This run uses the IHP SG13G2 PDK with a modified .lib file. The gates' delay, capacitance and power values were changed, so the results differ from those of the original IHP SG13G2. The other PDK files (.lef, .gds, wire RC) are unchanged.

<file path="config.mk">
export PLATFORM = ihp-sg13g2
export DESIGN_NAME = vjtag_dr_bank_flat
export DESIGN_NICKNAME = d
export VERILOG_FILES = /design/src/rtl/vjtag_dr_bank_if.sv /design/src/rtl/vjtag_dr_bank.sv /design/src/flat_wrapper.sv
export SDC_FILE = /design/constraint.sdc
export NUM_CORES = 1
export LEC_CHECK = 0
export ABC_AREA = 0
export BUFFER_PORTS_ARGS = -buffer_cell sg13g2_buf_2
export CAP_MARGIN = 20
export CORE_MARGIN = 25
export CORE_UTILIZATION = 50
export CTS_BUF_LIST = sg13g2_buf_8 sg13g2_buf_16
export DETAILED_ROUTE_END_ITERATION = 8
export GPL_TIMING_DRIVEN = 0
export LIB_FILES = /design/modified/sg13g2_stdcell_typ_1p20V_25C.lib
export PLACE_DENSITY = 0.84
export SYNTH_ARGS = -nofsm -noshare
export SYNTH_HDL_FRONTEND = slang
export SYNTH_SLANG_ARGS = --single-unit
export TNS_END_PERCENT = 50
</file>
<file path="constraint.sdc">
create_clock -name tck -period 2.1 [get_ports tck]
set_input_delay 0.21 -clock tck [delete_from_list [all_inputs] [get_ports tck]]
set_output_delay 0.21 -clock tck [all_outputs]
set_load 0.01 [all_outputs]
</file>
<file path="src/rtl/vjtag_dr_bank_if.sv">
// Bundle of node-side signals for vjtag_dr_bank: JTAG state strobes, serial data, IR and channel data.
// upd_valid is a one-tck strobe with no ready; the consumer samples upd_data on the cycle it is high.
interface vjtag_dr_bank_if #(
    parameter int IR_W   = 2,
    parameter int NUM_CH = 3,
    parameter int DR_W   = 8
);
    logic                   tdi;
    logic                   tdo;
    logic [IR_W-1:0]        ir_in;
    logic [IR_W-1:0]        ir_out;
    logic                   virtual_state_cdr;
    logic                   virtual_state_sdr;
    logic                   virtual_state_udr;
    logic                   virtual_state_cir;
    logic                   virtual_state_uir;
    logic [NUM_CH*DR_W-1:0] cap_data;
    logic [NUM_CH*DR_W-1:0] upd_data;
    logic [NUM_CH-1:0]      upd_valid;

    modport master (
        output tdi, ir_in, virtual_state_cdr, virtual_state_sdr, virtual_state_udr,
               virtual_state_cir, virtual_state_uir, cap_data,
        input  tdo, ir_out, upd_data, upd_valid
    );

    modport slave (
        input  tdi, ir_in, virtual_state_cdr, virtual_state_sdr, virtual_state_udr,
               virtual_state_cir, virtual_state_uir, cap_data,
        output tdo, ir_out, upd_data, upd_valid
    );
endinterface

</file>
<file path="src/rtl/vjtag_dr_bank.sv">
// Virtual-JTAG DR bank: ir_in picks one of NUM_CH capture/shift/update registers, codes >= NUM_CH bypass.
// Define VJTAG_DR_PARITY_EN to add an even-parity bit per register and a sticky error flag on ir_out.
module vjtag_dr_bank #(
    parameter int IR_W   = 2,
    parameter int NUM_CH = 3,
    parameter int DR_W   = 8
) (
    input logic            tck,
    input logic            rst_n,
    vjtag_dr_bank_if.slave bus
);
`ifdef VJTAG_DR_PARITY_EN
    localparam int SR_W = DR_W + 1;
`else
    localparam int SR_W = DR_W;
`endif

    logic [SR_W-1:0]        sr;
    logic [IR_W-1:0]        sel_q;
    logic                   byp_sel_q;
    logic                   byp_q;
    logic                   err_q;
    logic [IR_W-1:0]        ir_out_q;
    logic [NUM_CH*DR_W-1:0] upd_data_q;
    logic [NUM_CH-1:0]      upd_valid_q;

    logic [DR_W-1:0]        cap_word;
    logic [SR_W-1:0]        cap_sr;
    logic                   ir_is_byp;
    logic                   sr_ok;
    logic                   upd_hit;
    logic                   commit;
    logic                   par_err;

    // Capture uses the code presented in the same Capture-DR cycle that latches sel_q.
    always_comb begin
        cap_word = '0;
        for (int i = 0; i < NUM_CH; i++) begin
            if (bus.ir_in == IR_W'(i)) cap_word = bus.cap_data[i*DR_W +: DR_W];
        end
    end

    assign ir_is_byp = (int'(bus.ir_in) >= NUM_CH);

`ifdef VJTAG_DR_PARITY_EN
    assign cap_sr = {^cap_word, cap_word};
    assign sr_ok  = ~^sr;
`else
    assign cap_sr = cap_word;
    assign sr_ok  = 1'b1;
`endif

    // Update-DR only counts when neither higher-priority state is asserted.
    assign upd_hit = bus.virtual_state_udr & ~bus.virtual_state_cdr & ~bus.virtual_state_sdr & ~byp_sel_q;
    assign commit  = upd_hit & sr_ok;
    assign par_err = upd_hit & ~sr_ok;

    always_ff @(posedge tck or negedge rst_n) begin
        if (!rst_n) begin
            sr          <= '0;
            sel_q       <= '0;
            byp_sel_q   <= 1'b0;
            byp_q       <= 1'b0;
            err_q       <= 1'b0;
            ir_out_q    <= '0;
            upd_data_q  <= '0;
            upd_valid_q <= '0;
        end else begin
            upd_valid_q <= '0;
            if (bus.virtual_state_cdr) begin
                sel_q     <= bus.ir_in;
                byp_sel_q <= ir_is_byp;
                if (ir_is_byp) byp_q <= 1'b0;
                else           sr    <= cap_sr;
            end else if (bus.virtual_state_sdr) begin
                if (byp_sel_q) byp_q <= bus.tdi;
                else           sr    <= {bus.tdi, sr[SR_W-1:1]};
            end else if (commit) begin
                for (int i = 0; i < NUM_CH; i++) begin
                    if (sel_q == IR_W'(i)) begin
                        upd_data_q[i*DR_W +: DR_W] <= sr[DR_W-1:0];
                        upd_valid_q[i]             <= 1'b1;
                    end
                end
            end

            if (bus.virtual_state_uir) err_q <= 1'b0;
            else if (par_err)          err_q <= 1'b1;

            if (bus.virtual_state_cir) ir_out_q <= IR_W'(err_q);
        end
    end

    assign bus.tdo       = byp_sel_q ? byp_q : sr[0];
    assign bus.ir_out    = ir_out_q;
    assign bus.upd_data  = upd_data_q;
    assign bus.upd_valid = upd_valid_q;
endmodule

</file>
<file path="src/flat_wrapper.sv">
// flat-port wrapper written by rule: the top's interface ports become plain ports
module vjtag_dr_bank_flat 
#(
    parameter int IR_W   = 2,
    parameter int NUM_CH = 3,
    parameter int DR_W   = 8
)
  (tck, rst_n, bus_tdi, bus_ir_in, bus_virtual_state_cdr, bus_virtual_state_sdr, bus_virtual_state_udr, bus_virtual_state_cir, bus_virtual_state_uir, bus_cap_data, bus_tdo, bus_ir_out, bus_upd_data, bus_upd_valid);
  vjtag_dr_bank_if #(.IR_W(IR_W), .NUM_CH(NUM_CH), .DR_W(DR_W)) bus_i ();
  input logic tck;
  input logic rst_n;
  input wire logic [$bits(bus_i.tdi)-1:0] bus_tdi;
  input wire logic [$bits(bus_i.ir_in)-1:0] bus_ir_in;
  input wire logic [$bits(bus_i.virtual_state_cdr)-1:0] bus_virtual_state_cdr;
  input wire logic [$bits(bus_i.virtual_state_sdr)-1:0] bus_virtual_state_sdr;
  input wire logic [$bits(bus_i.virtual_state_udr)-1:0] bus_virtual_state_udr;
  input wire logic [$bits(bus_i.virtual_state_cir)-1:0] bus_virtual_state_cir;
  input wire logic [$bits(bus_i.virtual_state_uir)-1:0] bus_virtual_state_uir;
  input wire logic [$bits(bus_i.cap_data)-1:0] bus_cap_data;
  output wire logic [$bits(bus_i.tdo)-1:0] bus_tdo;
  output wire logic [$bits(bus_i.ir_out)-1:0] bus_ir_out;
  output wire logic [$bits(bus_i.upd_data)-1:0] bus_upd_data;
  output wire logic [$bits(bus_i.upd_valid)-1:0] bus_upd_valid;
  assign bus_i.tdi = bus_tdi;
  assign bus_i.ir_in = bus_ir_in;
  assign bus_i.virtual_state_cdr = bus_virtual_state_cdr;
  assign bus_i.virtual_state_sdr = bus_virtual_state_sdr;
  assign bus_i.virtual_state_udr = bus_virtual_state_udr;
  assign bus_i.virtual_state_cir = bus_virtual_state_cir;
  assign bus_i.virtual_state_uir = bus_virtual_state_uir;
  assign bus_i.cap_data = bus_cap_data;
  assign bus_tdo = bus_i.tdo;
  assign bus_ir_out = bus_i.ir_out;
  assign bus_upd_data = bus_i.upd_data;
  assign bus_upd_valid = bus_i.upd_valid;
  vjtag_dr_bank #(.IR_W(IR_W), .NUM_CH(NUM_CH), .DR_W(DR_W)) u_core (.tck(tck), .rst_n(rst_n), .bus(bus_i));
endmodule
</file>
<file path="ihp-sg13g2_excerpts/config.mk">
# From ihp-sg13g2/config.mk (excerpt)
# A value set with ?= is a default, which the design's own settings replace.
export DONT_USE_CELLS += \
sg13g2_lgcp_1 \
sg13g2_sighold \
sg13g2_slgcp_1 \
sg13g2_dfrbp_2
export IO_PLACER_V ?= Metal2
export IO_PLACER_H ?= Metal3
export MIN_ROUTING_LAYER    ?= Metal2
export MAX_ROUTING_LAYER    ?= Metal5
</file>
<file path="ihp-sg13g2_excerpts/tech.lef">
# From ihp-sg13g2/lef/sg13g2_tech.lef (excerpt)
LAYER Metal2
  TYPE ROUTING ;
  DIRECTION VERTICAL ;
  PITCH 0.48 ;
  WIDTH 0.20 ;
END Metal2
LAYER Metal3
  TYPE ROUTING ;
  DIRECTION HORIZONTAL ;
  PITCH 0.42 ;
  WIDTH 0.20 ;
END Metal3
LAYER Metal4
  TYPE ROUTING ;
  DIRECTION VERTICAL ;
  PITCH 0.48 ;
  WIDTH 0.20 ;
END Metal4
LAYER Metal5
  TYPE ROUTING ;
  DIRECTION HORIZONTAL ;
  PITCH 0.42 ;
  WIDTH 0.20 ;
END Metal5
# From ihp-sg13g2/lef/sg13g2_stdcell.lef (excerpt)
SITE CoreSite
  CLASS CORE ;
  SIZE 0.48 BY 3.78 ;
END CoreSite
</file>
<file path="ihp-sg13g2_excerpts/setRC.tcl">
# From ihp-sg13g2/setRC.tcl (excerpt)
# Resistance in kohm and capacitance in pF, per um of wire. Final timing uses extracted values instead.
set_layer_rc -layer Metal2 -resistance 2.53519E-03 -capacitance 1.69121E-04
set_layer_rc -layer Metal3 -resistance 1.54329E-03 -capacitance 1.82832E-04
set_layer_rc -layer Metal4 -resistance 6.31424E-04 -capacitance 1.66454E-04
set_layer_rc -layer Metal5 -resistance 6.84051E-04 -capacitance 8.57431E-05
set_wire_rc -signal -resistance 2.07259E-03 -capacitance 1.73072E-04
set_wire_rc -clock -resistance 2.48603E-03 -capacitance 1.44812E-04
</file>
<file path="ihp-sg13g2_excerpts/modified/cells.lib">
/* modified .lib (not the original values) */
/* An excerpt, not the whole library; the values are the modified ones that the flow read. Cells:
   for some kinds of gate, the type with the most instances after synthesis of run 1. It also covers
   part of the worst setup path after layout of run 1. Some of that path's arcs have their delay
   table, with only the index points near the path's slews and loads. Of an arc's conditions, only
   those that set its delay on the path are kept. The other tables are samples, cut to their first
   index points. Other cells, attributes and tables are omitted. */
/* /design/modified/sg13g2_stdcell_typ_1p20V_25C.lib (modified) */
library (sg13g2_stdcell_typ_1p20V_25C) {
  delay_model : table_lookup;
  capacitive_load_unit (1,pf);
  leakage_power_unit : "1pW";
  time_unit : "1ns";
  voltage_unit : "1V";
  nom_voltage : 1.2;
  power_lut_template (POWER_7x7ds1) {
    variable_1 : input_transition_time;
    variable_2 : total_output_net_capacitance;
  }
  lu_table_template (TIMING_DELAY_7x7ds1) {
    variable_1 : input_net_transition;
    variable_2 : total_output_net_capacitance;
  }
  power_lut_template (passive_POWER_7x1ds1) {
    variable_1 : input_transition_time;
  }
  cell (sg13g2_a21oi_1) {
    area : 9.072;
    cell_leakage_power : 121.346;
    pin (Y) {
      direction : "output";
      function : "!((A1*A2)+B1)";
      max_capacitance : 0.3;
      timing () {
        related_pin : "A1";
        timing_sense : negative_unate;
        timing_type : combinational;
        cell_rise (TIMING_DELAY_7x7ds1) {
          index_1 ("0.0186, 0.0966");
          index_2 ("0.001, 0.0234");
          values ( \
            "0.0473793, 0.18049", \
            "0.0733743, 0.213274" \
          );
        }
      }
      internal_power () {
        related_pin : "B1";
        rise_power (POWER_7x7ds1) {
          index_1 ("0.0186, 0.0966, 0.174");
          index_2 ("0.001, 0.0234, 0.039");
          values ( \
            "0.00328512, 0.00394057, 0.00388011", \
            "0.00319805, 0.00357601, 0.00364637", \
            "0.00342363, 0.00346388, 0.00355104" \
          );
        }
      }
    }
    pin (A1) {
      direction : "input";
      capacitance : 0.00418935;
    }
    pin (A2) {
      direction : "input";
      capacitance : 0.00423879;
    }
    pin (B1) {
      direction : "input";
      capacitance : 0.00400082;
    }
  }
  cell (sg13g2_buf_1) {
    area : 7.2576;
    cell_leakage_power : 163.269;
    pin (X) {
      direction : "output";
      function : "A";
      max_capacitance : 0.3;
    }
    pin (A) {
      direction : "input";
      capacitance : 0.00262553;
    }
  }
  cell (sg13g2_buf_4) {
    area : 14.5152;
    pin (X) {
      direction : "output";
      function : "A";
      max_capacitance : 1.2;
      timing () {
        related_pin : "A";
        timing_sense : positive_unate;
        timing_type : combinational;
        cell_rise (TIMING_DELAY_7x7ds1) {
          index_1 ("0.0186, 0.0966");
          index_2 ("0.001, 0.0936");
          values ( \
            "0.0545643, 0.112783", \
            "0.0866727, 0.145803" \
          );
        }
      }
    }
    pin (A) {
      direction : "input";
      capacitance : 0.00429449;
    }
  }
  cell (sg13g2_dfrbpq_1) {
    area : 48.9888;
    cell_leakage_power : 612.619;
    pin (Q) {
      direction : "output";
      function : "IQ";
      max_capacitance : 0.3;
      timing () {
        related_pin : "CLK";
        timing_sense : non_unate;
        timing_type : rising_edge;
        cell_fall (TIMING_DELAY_7x7ds1) {
          index_1 ("0.0186, 0.0966");
          index_2 ("0.001, 0.0234, 0.039");
          values ( \
            "0.135771, 0.184024, 0.214483", \
            "0.168867, 0.217231, 0.247811" \
          );
        }
      }
    }
    pin (CLK) {
      direction : "input";
      capacitance : 0.00315744;
      internal_power () {
        rise_power (passive_POWER_7x1ds1) {
          index_1 ("0.0186, 0.0966, 0.174");
          values ( \
            "0.0146922, 0.0141785, 0.0142136" \
          );
        }
      }
    }
    pin (D) {
      direction : "input";
      capacitance : 0.00161837;
    }
    pin (RESET_B) {
      direction : "input";
      capacitance : 0.00579879;
    }
    ff (IQ,IQN) {
      clear : "RESET_B'";
      clocked_on : "CLK";
      next_state : "D";
    }
  }
  cell (sg13g2_inv_1) {
    area : 5.4432;
    cell_leakage_power : 69.3035;
    pin (Y) {
      direction : "output";
      function : "!(A)";
      max_capacitance : 0.3;
      timing () {
        related_pin : "A";
        timing_sense : negative_unate;
        timing_type : combinational;
        cell_rise (TIMING_DELAY_7x7ds1) {
          index_1 ("0.0186, 0.0966, 0.174");
          index_2 ("0.001, 0.0234");
          values ( \
            "0.0164518, 0.0679175", \
            "0.0318667, 0.101903", \
            "0.0395674, 0.128824" \
          );
        }
      }
    }
    pin (A) {
      direction : "input";
      capacitance : 0.00332624;
    }
  }
  cell (sg13g2_mux2_1) {
    area : 18.144;
    cell_leakage_power : 236.485;
    pin (X) {
      direction : "output";
      function : "(!S*A0)+(S*A1)";
      max_capacitance : 0.3;
      timing () {
        related_pin : "S";
        timing_sense : negative_unate;
        timing_type : combinational;
        when : "(A0 * !A1)";
        cell_fall (TIMING_DELAY_7x7ds1) {
          index_1 ("0.0966, 0.174, 0.3294");
          index_2 ("0.001, 0.0234, 0.039");
          values ( \
            "0.175432, 0.242757, 0.279731", \
            "0.197131, 0.264336, 0.301462", \
            "0.228258, 0.295558, 0.332582" \
          );
        }
      }
      internal_power () {
        related_pin : "S";
        rise_power (POWER_7x7ds1) {
          index_1 ("0.0186, 0.0966");
          index_2 ("0.001, 0.0234, 0.039");
          values ( \
            "0.00962138, 0.0100248, 0.010054", \
            "0.00952456, 0.00990753, 0.00996944" \
          );
        }
      }
    }
    pin (A0) {
      direction : "input";
      capacitance : 0.00316983;
    }
    pin (A1) {
      direction : "input";
      capacitance : 0.00328846;
    }
    pin (S) {
      direction : "input";
      capacitance : 0.00575735;
    }
  }
  cell (sg13g2_nand2b_2) {
    area : 14.5152;
    pin (Y) {
      direction : "output";
      function : "!(!A_N*B)";
      max_capacitance : 0.6;
      timing () {
        related_pin : "A_N";
        timing_sense : positive_unate;
        timing_type : combinational;
        cell_fall (TIMING_DELAY_7x7ds1) {
          index_1 ("0.0186, 0.0966");
          index_2 ("0.001, 0.0468");
          values ( \
            "0.0800029, 0.178821", \
            "0.116268, 0.215299" \
          );
        }
      }
    }
    pin (A_N) {
      direction : "input";
      capacitance : 0.00314554;
    }
    pin (B) {
      direction : "input";
      capacitance : 0.00803039;
    }
  }
  cell (sg13g2_nand3_1) {
    area : 9.072;
    cell_leakage_power : 142.111;
    pin (Y) {
      direction : "output";
      function : "!(A*B*C)";
      max_capacitance : 0.3;
    }
    pin (A) {
      direction : "input";
      capacitance : 0.00411807;
    }
    pin (B) {
      direction : "input";
      capacitance : 0.00430357;
    }
    pin (C) {
      direction : "input";
      capacitance : 0.00426021;
    }
  }
  cell (sg13g2_nor2_1) {
    area : 7.2576;
    cell_leakage_power : 124.385;
    pin (Y) {
      direction : "output";
      function : "!(A+B)";
      max_capacitance : 0.3;
    }
    pin (A) {
      direction : "input";
      capacitance : 0.00316231;
    }
    pin (B) {
      direction : "input";
      capacitance : 0.00303582;
    }
  }
  cell (sg13g2_nor2b_1) {
    area : 9.072;
    pin (Y) {
      direction : "output";
      function : "!(A+!B_N)";
      max_capacitance : 0.3;
      timing () {
        related_pin : "B_N";
        timing_sense : positive_unate;
        timing_type : combinational;
        cell_rise (TIMING_DELAY_7x7ds1) {
          index_1 ("0.0966, 0.174");
          index_2 ("0.001, 0.0234, 0.039");
          values ( \
            "0.080126, 0.180109, 0.248563", \
            "0.0965116, 0.196632, 0.265061" \
          );
        }
      }
    }
    pin (A) {
      direction : "input";
      capacitance : 0.00304042;
    }
    pin (B_N) {
      direction : "input";
      capacitance : 0.00235657;
    }
  }
  cell (sg13g2_nor4_2) {
    area : 21.7728;
    pin (Y) {
      direction : "output";
      function : "!(A+B+C+D)";
      max_capacitance : 0.6;
      timing () {
        related_pin : "D";
        timing_sense : negative_unate;
        timing_type : combinational;
        cell_rise (TIMING_DELAY_7x7ds1) {
          index_1 ("0.0186, 0.0966, 0.174");
          index_2 ("0.001, 0.0468");
          values ( \
            "0.0473221, 0.258335", \
            "0.0657683, 0.277804", \
            "0.0793516, 0.298555" \
          );
        }
      }
    }
    pin (A) {
      direction : "input";
      capacitance : 0.00598924;
    }
    pin (B) {
      direction : "input";
      capacitance : 0.00594585;
    }
    pin (C) {
      direction : "input";
      capacitance : 0.00589894;
    }
    pin (D) {
      direction : "input";
      capacitance : 0.00575533;
    }
  }
  cell (sg13g2_o21ai_1) {
    area : 9.072;
    cell_leakage_power : 187.427;
    pin (Y) {
      direction : "output";
      function : "!((A1+A2)*B1)";
      max_capacitance : 0.3;
      timing () {
        related_pin : "A1";
        timing_sense : negative_unate;
        timing_type : combinational;
        cell_rise (TIMING_DELAY_7x7ds1) {
          index_1 ("0.0186, 0.0966");
          index_2 ("0.001, 0.0234");
          values ( \
            "0.05481, 0.183374", \
            "0.0781856, 0.209946" \
          );
        }
      }
    }
    pin (A1) {
      direction : "input";
      capacitance : 0.00401214;
    }
    pin (A2) {
      direction : "input";
      capacitance : 0.00397531;
    }
    pin (B1) {
      direction : "input";
      capacitance : 0.00381946;
    }
  }
  cell (sg13g2_or4_1) {
    area : 14.5152;
    cell_leakage_power : 189.887;
    pin (X) {
      direction : "output";
      function : "(A+B+C+D)";
      max_capacitance : 0.3;
      timing () {
        related_pin : "A";
        timing_sense : positive_unate;
        timing_type : combinational;
        cell_rise (TIMING_DELAY_7x7ds1) {
          index_1 ("0.0186, 0.0966");
          index_2 ("0.001, 0.0234");
          values ( \
            "0.078358, 0.159142", \
            "0.128331, 0.208937" \
          );
        }
      }
    }
    pin (A) {
      direction : "input";
      capacitance : 0.00261373;
    }
    pin (B) {
      direction : "input";
      capacitance : 0.00252212;
    }
    pin (C) {
      direction : "input";
      capacitance : 0.00248903;
    }
    pin (D) {
      direction : "input";
      capacitance : 0.00240611;
    }
  }
  cell (sg13g2_tielo) {
    area : 7.2576;
    cell_leakage_power : 123.216;
    pin (L_LO) {
      direction : "output";
      function : "0";
    }
  }
}
</file>
Results with the modified .lib:
The excerpt's cells in the synthesized netlist of run 1
{"cell": "mux2_1", "n": 42, "area_um2": 762.0}
{"cell": "dfrbpq_1", "n": 39, "area_um2": 1910.6}
{"cell": "a21oi_1", "n": 9, "area_um2": 81.6}
{"cell": "nor2_1", "n": 8, "area_um2": 58.1}
{"cell": "inv_1", "n": 5, "area_um2": 27.2}
{"cell": "buf_1", "n": 4, "area_um2": 29.0}
{"cell": "buf_4", "n": 3, "area_um2": 43.5}
{"cell": "nand3_1", "n": 3, "area_um2": 27.2}
{"cell": "nor2b_1", "n": 2, "area_um2": 18.1}
{"cell": "o21ai_1", "n": 2, "area_um2": 18.1}
{"cell": "nor4_2", "n": 1, "area_um2": 21.8}
{"cell": "nand2b_2", "n": 1, "area_um2": 14.5}
{"cell": "or4_1", "n": 1, "area_um2": 14.5}
{"cell": "tielo", "n": 1, "area_um2": 7.3}
{"cell": "types not in the excerpt (9)", "n": 17, "area_um2": 199.3}
{"cell": "all cells", "n": 138, "area_um2": 3233.0}

Slew, load and delay along the final worst setup path of run 1
Loads are pin plus wire capacitance. Wire resistance can move a delay away from a plain table lookup.
{"block": "layout_launch", "kind": "reg-to-reg", "launch_clock_arrival_ns": 0.1287}
{"cell": "dfrbpq_1", "arc": "CLK to Q", "edges": "rise to fall", "wire_delay_in_ns": 0.0000, "in_slew_ns": 0.0206, "fanout": 5, "load_cap_pF": 0.0252, "arc_delay_ns": 0.1883}
{"cell": "nand2b_2", "arc": "A_N to Y", "edges": "fall to fall", "wire_delay_in_ns": 0.0002, "in_slew_ns": 0.0730, "fanout": 2, "load_cap_pF": 0.0115, "arc_delay_ns": 0.1279}
{"cell": "nor4_2", "arc": "D to Y", "edges": "fall to rise", "wire_delay_in_ns": 0.0001, "in_slew_ns": 0.0459, "fanout": 2, "load_cap_pF": 0.0136, "arc_delay_ns": 0.1118}
{"cell": "nor2b_1", "arc": "B_N to Y", "edges": "rise to rise", "wire_delay_in_ns": 0.0002, "in_slew_ns": 0.1295, "fanout": 1, "load_cap_pF": 0.0063, "arc_delay_ns": 0.1106}
{"cell": "buf_4", "arc": "A to X", "edges": "rise to rise", "wire_delay_in_ns": 0.0001, "in_slew_ns": 0.0588, "fanout": 2, "load_cap_pF": 0.0062, "arc_delay_ns": 0.0744}
{"cell": "buf_1", "arc": "A to X", "edges": "rise to rise", "wire_delay_in_ns": 0.0000, "in_slew_ns": 0.0198, "fanout": 8, "load_cap_pF": 0.0646, "arc_delay_ns": 0.1767}
{"cell": "mux2_1", "arc": "S to X", "edges": "rise to fall", "wire_delay_in_ns": 0.0018, "in_slew_ns": 0.2054, "fanout": 1, "load_cap_pF": 0.0078, "arc_delay_ns": 0.2237}
{"block": "layout_path_end", "t_arrival_ns": 1.1446, "required_ns": 2.1226, "slack_ns": 0.9779}

Results with the modified .lib:
==> metrics.md, run 1 <==
| Metric | Value |
|---|---|
| Filler cell count | 283 |
| RR Startpoint | u_core.byp_sel_q$_DFFE_PN0P_ |
| Die area | 17000 um^2 |
| Initial antenna violation count | 0 |
| Combinational fraction of design power | roughly 17% |
| Number of post-CTS setup repair buffers | 0 |
| Drt pass-1 iters | 4 |
| I/O Pins | 64 |
| Vias/cell | 6.02 |
| Via total after detailed routing | 1319 |
| Number of buffers created by CTS | 9 |
| Period utilization | about 53% |
| Pins over their slew limit | 0 |
| Reg power frac | approximately 62% |
| Grt total ovfl | 0 |
| Clock latency on the worst-skew pair | ~0.13 ns |
| HPWL after DPL | 5.72 mm |
| Reg clk slew, reported paths | roughly 0.02 ns |
| Hold WC Path Type | in2reg |
| Multi-input logic area | 1180 um^2 |
| DRT iter0 DRCs | 90 |
| Power Internal | about 2.5 mW |
| Synthesized area per cell | approximately 23 um^2 |
| Root Buffer | buf_8 |
| Mapped Cells | approximately 140 |
| CP arrival | approximately 1.1 ns |
| Vias in the first global route | about 1500 |
| Setup WS post-layout | approximately 1 ns |
| DRT antenna net count | 0 |
| CP delay by family, top | simple AND/OR/NAND/NOR gates |
| Drt total wl | approximately 6.9 mm |
| Register Area | between 1500 and 2000 um^2 |
| GRT Total Usage | approximately 5.6% |
| FP Rows | 20 |
| CP max stage delay | between 0.2 and 0.25 ns |
| Fraction of layout cells with a size suffix above 1 | about a third |
| H-tree depth | 3 |
| Pre-CTS setup slack | roughly 0.87 ns |
| Die X | around 130 um |
| Sum Neg Setup Slack | 0 ns |
| VDD IR-drop max | just under 5 mV |
| Ant diodes | 0 |
| Input/output buffers | 58 |
| Worst setup path start | u_core.byp_sel_q$_DFFE_PN0P_ |
| CP endpoint kind | register |
| Placed Instances | approximately 210 |
| R2r worst-path depth | 6 |
| Reg2Reg Setup Slack | just under 1 ns |
| Final Power | 3.02 mW |
| Max-fanout violation count | 0 |
| Worst slew margin | around nine tenths |
| CP max stage cell | mux2_1 |
| Vert. Die Dim | roughly 130 um |
| Max Cap Viol | 0 |
| Setup Crit Path Kind | reg2reg |
| Initial Util | a little over half |
| Reg-to-reg endpoint | u_core.bus.upd_data[6]$_DFFE_PN0P_ |
| Warnings, synthesis | 1 |
| Largest net degree at the start of global routing | 9 |
| Largest fanout on the critical path | 8 |
| Critical Path Sink | u_core.bus.upd_data[6]$_DFFE_PN0P_ |
| Seq/Total Area, Yosys | around three fifths |
| Worst path bufs/invs | 2 |
| Switch share | roughly 16% |
| Min Hold Slack | 0.248 ns |
| Core area | roughly 6000 um^2 |
| CTS tree | done |
| Routability Congestion | between 0.5 and 0.6 |
| Actual slew at the worst max-slew pin | around 0.27 ns |
| Net Sw Power | approximately 0.5 mW |
| Final setup viols | 0 |
| Power per cell area | approximately 740 nW/um^2 |
| Drt wl/cell | roughly 32 um |
| Seq cells post-synth | 39 |
| CTS Hold Bufs | 0 |
| Status | finished clean |
| Post-CTS sizing | 0 |
| Area grow syn2layout | 25.9% |
| DRC viols | 0 |
| Non-Filler Instances | between 200 and 250 |
| Final Cell Area | roughly 4000 um^2 |
| Unrepaired setup endpoints after global routing | false |
| CP Data Required Time | between 2 and 2.5 ns |
| Clock power share | between 20 and 25% |
| Fin util | 67.6% |
| Crit path cell chain | nand2b_2, nor4_2, nor2b_1, buf_4, buf_1, mux2_1 |
| Layout Nets | 254 |
| Well Taps | 0 |
| Global-route wire length before repair | about 10 mm |
| Fmax | roughly 890 MHz |
| Fin. Hold Viols | 0 |
| Skew final | around 0.0029 ns |
| Leakage | around 280 nW |
| Total clock sinks | 39 |
| Placed cell area | ~3900 um^2 |
| Final min period | ~1.1 ns |
| Max clock buf depth | 2 |
| Syn Std Cell Area | 3230 um^2 |
| Netlist cell types | 23 |
| Critical path launch point type | register |
| Crit path depth | 6 |
-- kinds of logic (layout without fill, tap and decap cells) --
| logic type | after synthesis | after routing | share of synthesized area (%) |
|---|---|---|---|
| AOI/OAI and AO/OA | 20 | 20 | 6.22 |
| other | 1 | 2 | 0.224 |
| buffers and inverters | 14 | 94 | 4.10 |
| and+or+nand+nor | 21 | 21 | 6.17 |
| muxes | 43 | 43 | 24.2 |
| DFF | 39 | 39 | 59.1 |
-- worst register-to-register path, stage delays in order (launching register included) --
cell	delay, ns
dfrbpq_1	0.19
nand2b_2	0.13
nor4_2	0.11
nor2b_1	0.11
buf_4	0.07
buf_1	0.18
mux2_1	0.23
-- routing by layer --
metal   routed length [um]  global-route usage, %
Metal5                   0                      0
Metal2                3480                   13.0
Metal4                  72                      0
Metal3                3390                   9.69
-- placed cells by master (no fill, tap or decap) --
cell      count
a21oi_1       9
buf_1        16
or4_1         1
nand3_1       3
inv_1         6
tielo         2
buf_2        59
mux2_2        1
dfrbpq_1     39
a22oi_1       8
buf_4         3
o21ai_1       2
a21oi_2       1
buf_8        10
nand2_2       1
nor4_2        1
mux2_1       42
nand2b_1      2
nand2_1       1
nor2_1        8
nand2b_2      1
nor2b_1       2
nor3_1        1
-- registers in the layout, summed over array words and instances (netlist names) --
signal                count
u_core.bus.upd_data      24
u_core.sr                 8
u_core.sel_q              2
u_core.byp_q              1
u_core.byp_sel_q          1
u_core.bus.upd_valid      3
-- how the worst min path moves through the flow --
stage,end,from,slack [ns],cells after the start
CTS,u_core.byp_sel_q$_DFFE_PN0P_,bus_ir_in[0],0.25,3
floorplan,u_core.byp_q$_DFFE_PN0P_,u_core.byp_q$_DFFE_PN0P_,0.27,2
global placement,u_core.byp_q$_DFFE_PN0P_,u_core.byp_q$_DFFE_PN0P_,0.29,2
finish,u_core.byp_sel_q$_DFFE_PN0P_,bus_ir_in[0],0.25,3
detailed placement,u_core.bus.upd_data[0]$_DFFE_PN0P_,u_core.bus.upd_data[0]$_DFFE_PN0P_,0.29,1
global route,u_core.byp_sel_q$_DFFE_PN0P_,bus_ir_in[0],0.26,3
-- synthesized netlist by cell type --
master    instances  area, um^2
a21oi_1           9        81.6
nand3_1           3        27.2
nor2_1            8        58.1
mux2_1           42         762
or4_1             1        14.5
tielo             1        7.26
nand2_1           1        7.26
buf_4             3        43.5
nor3_1            1        9.07
inv_1             5        27.2
o21ai_1           2        18.1
nand2b_1          2        18.1
nand2_2           1        10.9
buf_1             4        29.0
buf_2             1        9.07
nand2b_2          1        14.5
a22oi_1           8        86.8
mux2_2            1        20.0
nor2b_1           2        18.1
buf_8             1        23.6
a21oi_2           1        14.5
nor4_2            1        21.8
dfrbpq_1         39        1910
-- final cells by class --
class,instances,area share (%)
inverters,5,0.668
clock buffers,9,5.21
tie cells,2,0.357
plain buffers,9,2.58
repair buffers,70,15.1
flip-flops and latches,39,46.9
clock inverters,1,0.134
multi-input cells,84,29.1
-- power groups by stage --
stage          registers, mW  clock network (mW)  logic [mW]
2_1_floorplan           1.89                   0       0.194
3_3_place_gp            1.87                   0       0.491
3_5_place_dp            1.89                   0       0.510
4_1_cts                 1.88               0.652       0.514
5_1_grt                 1.90               0.686       0.540
6_report                1.88               0.649       0.499
Power figures use the tool's default switching activity.
==> inputs of run 2 (changes only) <==
==> constraint.sdc (replaced) <==
create_clock -name tck -period 1.09 [get_ports tck]
set_input_delay 0.109 -clock tck [delete_from_list [all_inputs] [get_ports tck]]
set_output_delay 0.109 -clock tck [all_outputs]
set_load 0.01 [all_outputs]
Results with the modified .lib:
==> run 2 against run 1 <==
Total power increased by 93%; clock power increased by 93%; combinational power increased by 93%; sequential power increased by 92%; first-iteration DRC count decreased by 7.8%; sequential share of layout area decreased by 0.10 points; core utilization increased by 0.15 points; count of clock-buffer cells in the layout unchanged; non-clock buffer count unchanged; largest cell class unchanged.
==> metrics.md, run 2 (same netlist as run 1, synthesis figures left out) <==
| Metric | Value |
|---|---|
| Ant diodes | 0 (unchanged) |
| Largest net degree at the start of global routing | 9 (unchanged) |
| Largest fanout on the critical path | 8 (unchanged) |
| Die X | 130 um (unchanged) |
| VDD IR-drop max | 9.52 mV (+93%) |
| Min Hold Slack | 0.148 ns (-0.0997 ns) |
| Via total after detailed routing | 1306 (-0.99%) |
| Vert. Die Dim | 130 um (unchanged) |
| Fraction of layout cells with a size suffix above 1 | 36.1% (+0.91 points) |
| Max clock buf depth | 2 (unchanged) |
| CP endpoint kind | register |
| DRC viols | 0 (unchanged) |
| Die area | 17000 um^2 (unchanged) |
| Drt wl/cell | 31.7 um (about the same) |
| Actual slew at the worst max-slew pin | 0.274 ns (+0.00218 ns) |
| Input/output buffers | 58 (unchanged) |
| Total clock sinks | 39 (unchanged) |
| Commonest cells after routing, fill and taps aside | buf_2 (60), mux2_1 (42), dfrbpq_1 (39) |
| Number of post-CTS setup repair buffers | 0 (unchanged) |
| Vias/cell | 5.96 (-0.99%) |
| Root Buffer | buf_8 |
| Unrepaired setup endpoints after global routing | false |
| CTS tree | done |
| Final setup viols | 0 (unchanged) |
| Well Taps | 0 (unchanged) |
| Critical path launch point type | primary input |
| Area grow syn2layout | 26.2% |
| Routability Congestion | 0.570 (unchanged) |
| Max Cap Viol | 0 (unchanged) |
| Commonest non-fill, non-tap cell in the layout | buf_2 |
| Reg clk slew, reported paths | 0.02 ns (about the same) |
| Period utilization | between 90% and 100% |
| Hold WC Path Type | in2reg |
| Global-route wire length before repair | 10.5 mm (unchanged) |
| Grt total ovfl | 0 (unchanged) |
| CP Data Required Time | 1.11 ns (-1.01 ns) |
| I/O Pins | 64 (unchanged) |
| Drt pass-1 iters | 4 (unchanged) |
| Final Power | 5.83 mW (+93%) |
| DRT antenna net count | 0 (unchanged) |
| CTS Hold Bufs | 0 (unchanged) |
| Pins over their slew limit | 0 (unchanged) |
| CP arrival | 1.03 ns (-0.11 ns) |
| Clock latency on the worst-skew pair | 0.13 ns (about the same) |
| Status | finished clean |
| Skew final | 0.00296 ns (+0.0000355 ns) |
| Drt total wl | 6.94 mm (about the same) |
| Fmax | 994 MHz |
| Fin util | 67.7% (+0.15 points) |
| Initial Util | 53.7% (unchanged) |
| Leakage | 276 nW (-0.13%) |
| CP max stage delay | 0.26 ns (+0.04 ns) |
| CP max stage cell | a21oi_2 |
| Setup Crit Path Kind | in2reg |
| H-tree depth | 3 (unchanged) |
| Number of buffers created by CTS | 9 (unchanged) |
| Filler cell count | 282 (-0.35%) |
| Crit path cell chain | buf_2, buf_8, buf_1, nand2_1, a21oi_2, mux2_1 |
| HPWL after DPL | 5.72 mm (unchanged) |
| Sum Neg Setup Slack | 0 ns (unchanged) |
| FP Rows | 20 (unchanged) |
| Initial antenna violation count | 0 (unchanged) |
| Layout Nets | 254 (unchanged) |
| DRT iter0 DRCs | 83 (-7.8%) |
| Max-fanout violation count | 0 (unchanged) |
| Core area | 6020 um^2 (unchanged) |
| Max reg flops | 24 (unchanged) |
| GRT Total Usage | 5.58% (unchanged) |
| Power per cell area | 1430 nW/um^2 (+92%) |
| Vias in the first global route | 1467 (unchanged) |
| Worst slew margin | 89.1% (about the same) |
| Fin. Hold Viols | 0 (unchanged) |
| Final min period | 1.01 ns |
run 2: final timing paths:
check                                                    startpoint                                   to  slack (ns)  cells after the start
min in group asynchronous                                     rst_n   u_core.bus.upd_data[9]$_DFFE_PN0P_        0.27                      2
worst min-delay path                                   bus_ir_in[0]         u_core.byp_sel_q$_DFFE_PN0P_        0.15                      3
worst max-delay path                                   bus_ir_in[1]             u_core.sr[5]$_DFFE_PN0P_        0.08                      6
worst min register to register  u_core.bus.upd_data[20]$_DFFE_PN0P_  u_core.bus.upd_data[20]$_DFFE_PN0P_        0.29                      1
worst max register to register         u_core.byp_sel_q$_DFFE_PN0P_   u_core.bus.upd_data[6]$_DFFE_PN0P_        0.10                      6
max in group asynchronous                                     rst_n   u_core.bus.upd_data[8]$_DFFE_PN0P_        0.40                      4
run 2: routing by layer:
metal	GRT usage, %	routed length, um
Metal5	0	0
Metal4	0	61
Metal3	9.69	3380
Metal2	13.0	3490
run 2: power breakdown:
part	internal, mW	total [mW]	switching (mW)
logic	0.606	0.964	0.359
registers	3.40	3.61	0.218
clock network	0.865	1.25	0.385
run 2: critical path: cells and delay by family:
kind	cells	cell delay (ns)
buffers and inverters	3	0.29
muxes	1	0.23
AOI/OAI and AO/OA	1	0.26
and+or+nand+nor	1	0.14
run 2: metrics by stage:
step                instance area, um^2  worst slack, ns  cells
detailed placement                 3850          -0.0396    209
global route                       4080           0.0309    219
floorplan                          3240            0.251    139
CTS                                4070           0.0456    219
global placement                   3770            0.179    197
finish                             4080           0.0837    219
run 2: timing repair:
action | 4_1_cts | 5_1_grt
gates resized for setup | 1 | 2
pin swaps | 0 | 0
endpoints found under the setup margin | 8 | 3
run 2: area by class of cell:
class | count | area [um^2] | area share [%]
flip-flops and latches | 39 | 1910 | 46.8
multi-input cells | 84 | 1180 | 29.0
repair buffers | 70 | 622 | 15.3
clock buffers | 9 | 212 | 5.20
plain buffers | 9 | 105 | 2.58
inverters | 5 | 27.2 | 0.667
tie cells | 2 | 14.5 | 0.356
clock inverters | 1 | 5.44 | 0.133
==> inputs of run 3 (changes only) <==
--- a/config.mk
+++ b/config.mk
@@ -6,7 +6,7 @@
 export NUM_CORES = 1
 export LEC_CHECK = 0
 export ABC_AREA = 0
-export BUFFER_PORTS_ARGS = -buffer_cell sg13g2_buf_2
+export BUFFER_PORTS_ARGS = -buffer_cell sg13g2_buf_4
 export CAP_MARGIN = 20
 export CORE_MARGIN = 25
 export CORE_UTILIZATION = 50
==> constraint.sdc (replaced) <==
create_clock -name tck -period 1.09 [get_ports tck]
set_input_delay 0.0545 -clock tck [delete_from_list [all_inputs] [get_ports tck]]
set_output_delay 0.0545 -clock tck [all_outputs]
set_load 0.01 [all_outputs]
Results with the modified .lib:
==> run 3 against run 2 <==
Maximum frequency decreased by 0.49%; register-to-register slack got worse by 0.02 ns; clock power about the same; combinational power increased by 27%; critical path type is now reg2reg; sequential share of layout area decreased by 3.3 points; global-route usage about the same; final area increased by 7.6%; core utilization increased by 5.2 points; first-iteration DRC count increased by 8.4%; largest cell class unchanged; sequential power about the same; worst setup slack got worse by 0.0050 ns.
==> metrics.md, run 3 (same netlist as run 1, synthesis figures left out) <==
| Metric | Value |
|---|---|
| Status | finished clean |
| Global-route wire length before repair | 10.4 mm (-1.0%) |
| Min-delay src | bus_ir_in[0] |
| Crit path cell chain | nand2b_2, nor4_2, nor2b_1, buf_4, buf_2, mux2_1 |
| DRT iter0 DRCs | 90 (+8.4%) |
| Final setup viols | 0 (unchanged) |
| VDD IR-drop max | 11.8 mV (+24%) |
| Placed Instances | 209 (unchanged) |
| Via total after detailed routing | 1305 (-0.077%) |
| Metal4 Usage GRT | 0% (unchanged) |
| CP max stage cell | dfrbpq_1 |
| Die X | 130 um (unchanged) |
| Number of buffers created by CTS | 9 (unchanged) |
| CP endpoint kind | register |
| Clock latency on the worst-skew pair | 0.13 ns (about the same) |
| RR Startpoint | u_core.byp_sel_q$_DFFE_PN0P_ |
| Reg clk slew, reported paths | 0.02 ns (about the same) |
| Core area | 6020 um^2 (unchanged) |
| Area grow syn2layout | 35.8% |
| Setup WS post-layout | 0.0787 ns (-0.00500 ns) |
| Power per cell area | 1390 nW/um^2 (-2.9%) |
| Max-fanout violation count | 0 (unchanged) |
| CTS tree | done |
| Leakage | 250 nW (-9.2%) |
| Metal3 Track Usage GR | 9.77% (+0.082 points) |
| Well Taps | 0 (unchanged) |
| Sum Neg Setup Slack | 0 ns (unchanged) |
| WHS Path Cells | 3 (unchanged) |
| Total clock sinks | 39 (unchanged) |
| Filler cell count | 243 (-14%) |
| Vias in the first global route | 1452 (-1.0%) |
| Skew final | 0.00127 ns (-0.00170 ns) |
| Input/output buffers | 58 (unchanged) |
| DRC viols | 0 (unchanged) |
| Pins over their slew limit | 0 (unchanged) |
| Commonest cells after routing, fill and taps aside | buf_4 (61), mux2_1 (42), dfrbpq_1 (39) |
| Reg2Reg Setup Slack | 0.08 ns (-0.02 ns) |
| Initial Util | 53.7% (unchanged) |
| Max Cap Viol | 0 (unchanged) |
| Worst slew margin | 89.8% (+0.75 points) |
| Gr busiest metal | Metal2 |
| Max reg flops | 24 (unchanged) |
| DRT antenna net count | 0 (unchanged) |
| Initial antenna violation count | 0 (unchanged) |
| Fin. Hold Viols | 0 (unchanged) |
| Non-Filler Instances | 219 (unchanged) |
| Routability Congestion | 0.565 (-0.81%) |
| Actual slew at the worst max-slew pin | 0.256 ns (-0.0188 ns) |
| Fraction of layout cells with a size suffix above 1 | 36.1% (unchanged) |
| Layout Nets | 254 (unchanged) |
| Commonest non-fill, non-tap cell in the layout | buf_4 |
| Grt Metal2 use | 12.7% (-0.29 points) |
| Hold Path End | u_core.byp_sel_q$_DFFE_PN0P_ |
| Root Buffer | buf_8 |
| CP arrival | 1.03 ns (about the same) |
| GRT Total Usage | 5.54% (-0.040 points) |
| Largest net degree at the start of global routing | 9 (unchanged) |
| Ant diodes | 0 (unchanged) |
| Reg-to-reg endpoint | u_core.bus.upd_data[7]$_DFFE_PN0P_ |
| Critical path launch point type | register |
| H-tree depth | 3 (unchanged) |
| Drt pass-1 iters | 4 (unchanged) |
| Drt total wl | 6.87 mm (-0.89%) |
| CP Data Required Time | 1.11 ns (about the same) |
| Largest fanout on the critical path | 8 (unchanged) |
| I/O Pins | 64 (unchanged) |
| Unrepaired setup endpoints after global routing | false |
| Min Hold Slack | 0.0810 ns (-0.0672 ns) |
| R2r worst-path depth | 6 (unchanged) |
| Grt total ovfl | 0 (unchanged) |
| Die area | 17000 um^2 (unchanged) |
| Setup Crit Path Kind | reg2reg |
| Hold WC Path Type | in2reg |
| HPWL after DPL | 5.72 mm (-0.16%) |
| Fmax | 989 MHz (-0.49%) |
| Max clock buf depth | 2 (unchanged) |
| Final min period | 1.01 ns (+0.00500 ns) |
| Drt wl/cell | 31.4 um (-0.89%) |
| Final Power | 6.09 mW (+4.5%) |
| Number of post-CTS setup repair buffers | 0 (unchanged) |
| CP max stage delay | 0.19 ns (-0.07 ns) |
| Period utilization | 92.8% (+0.46 points) |
| FP Rows | 20 (unchanged) |
| Pre-CTS setup slack | -0.00437 ns (+0.0353 ns) |
| Vert. Die Dim | 130 um (unchanged) |
| Vias/cell | 5.96 (about the same) |
==> run 3: worst max-delay path: cells and delay by family, from the launching register on <==
family / cells / cell delay, ns
buffers and inverters: 2 / 0.19
flip-flops: 1 / 0.19
multiplexers: 1 / 0.19
AND/OR/NAND/NOR: 3 / 0.33
==> run 3: cell type report <==
| cell class | instances | area [um^2] | area share (%) |
|---|---|---|---|
| clock buffers | 9 | 212 | 4.83 |
| tie cells | 2 | 14.5 | 0.331 |
| plain buffers | 9 | 105 | 2.40 |
| flip-flops and latches | 39 | 1910 | 43.5 |
| clock inverters | 1 | 5.44 | 0.124 |
| multi-input cells | 84 | 1180 | 26.9 |
| inverters | 5 | 27.2 | 0.620 |
| repair buffers | 70 | 933 | 21.2 |
==> run 3: timing repair <==
| action | in CTS | in global routing |
|---|---|---|
| resized for setup | 1 | 1 |
| hold buffers | 0 | 0 |
| cloned | 0 | 0 |
| endpoints found under the setup margin | 8 | 4 |
==> run 3: metal layers <==
layer,share of wire (%),wire (um)
Metal2,50,3410
Metal3,50,3430
Metal4,0.45,31
Metal5,0,0
==> run 3: worst max path at each step <==
stage	startpoint	cells past startpoint	endpoint	slack, ns
after floorplan	u_core.byp_sel_q$_DFFE_PN0P_	5	u_core.bus.upd_data[7]$_DFFE_PN0P_	0.25
after global placement	u_core.byp_sel_q$_DFFE_PN0P_	4	u_core.bus.upd_data[23]$_DFFE_PN0P_	0.18
after detailed placement	u_core.byp_sel_q$_DFFE_PN0P_	6	u_core.bus.upd_data[7]$_DFFE_PN0P_	-0.004
after CTS	u_core.byp_sel_q$_DFFE_PN0P_	5	u_core.bus.upd_data[14]$_DFFE_PN0P_	0.05
after global routing	u_core.byp_sel_q$_DFFE_PN0P_	6	u_core.bus.upd_data[3]$_DFFE_PN0P_	0.02
final	u_core.byp_sel_q$_DFFE_PN0P_	6	u_core.bus.upd_data[7]$_DFFE_PN0P_	0.08
==> run 3: where the power goes <==
part           switching [mW]  internal [mW]
combinational           0.355          0.864
clock                   0.379          0.865
sequential              0.229           3.40
==> run 3: metrics by stage <==
| step | utilization [%] | cell area [um^2] |
|---|---|---|
| floorplan | - | 3240 |
| global placement | 67.8 | 4080 |
| detailed placement | 69.2 | 4170 |
| CTS | 72.9 | 4390 |
| global route | 72.9 | 4390 |
| finish | 72.9 | 4390 |
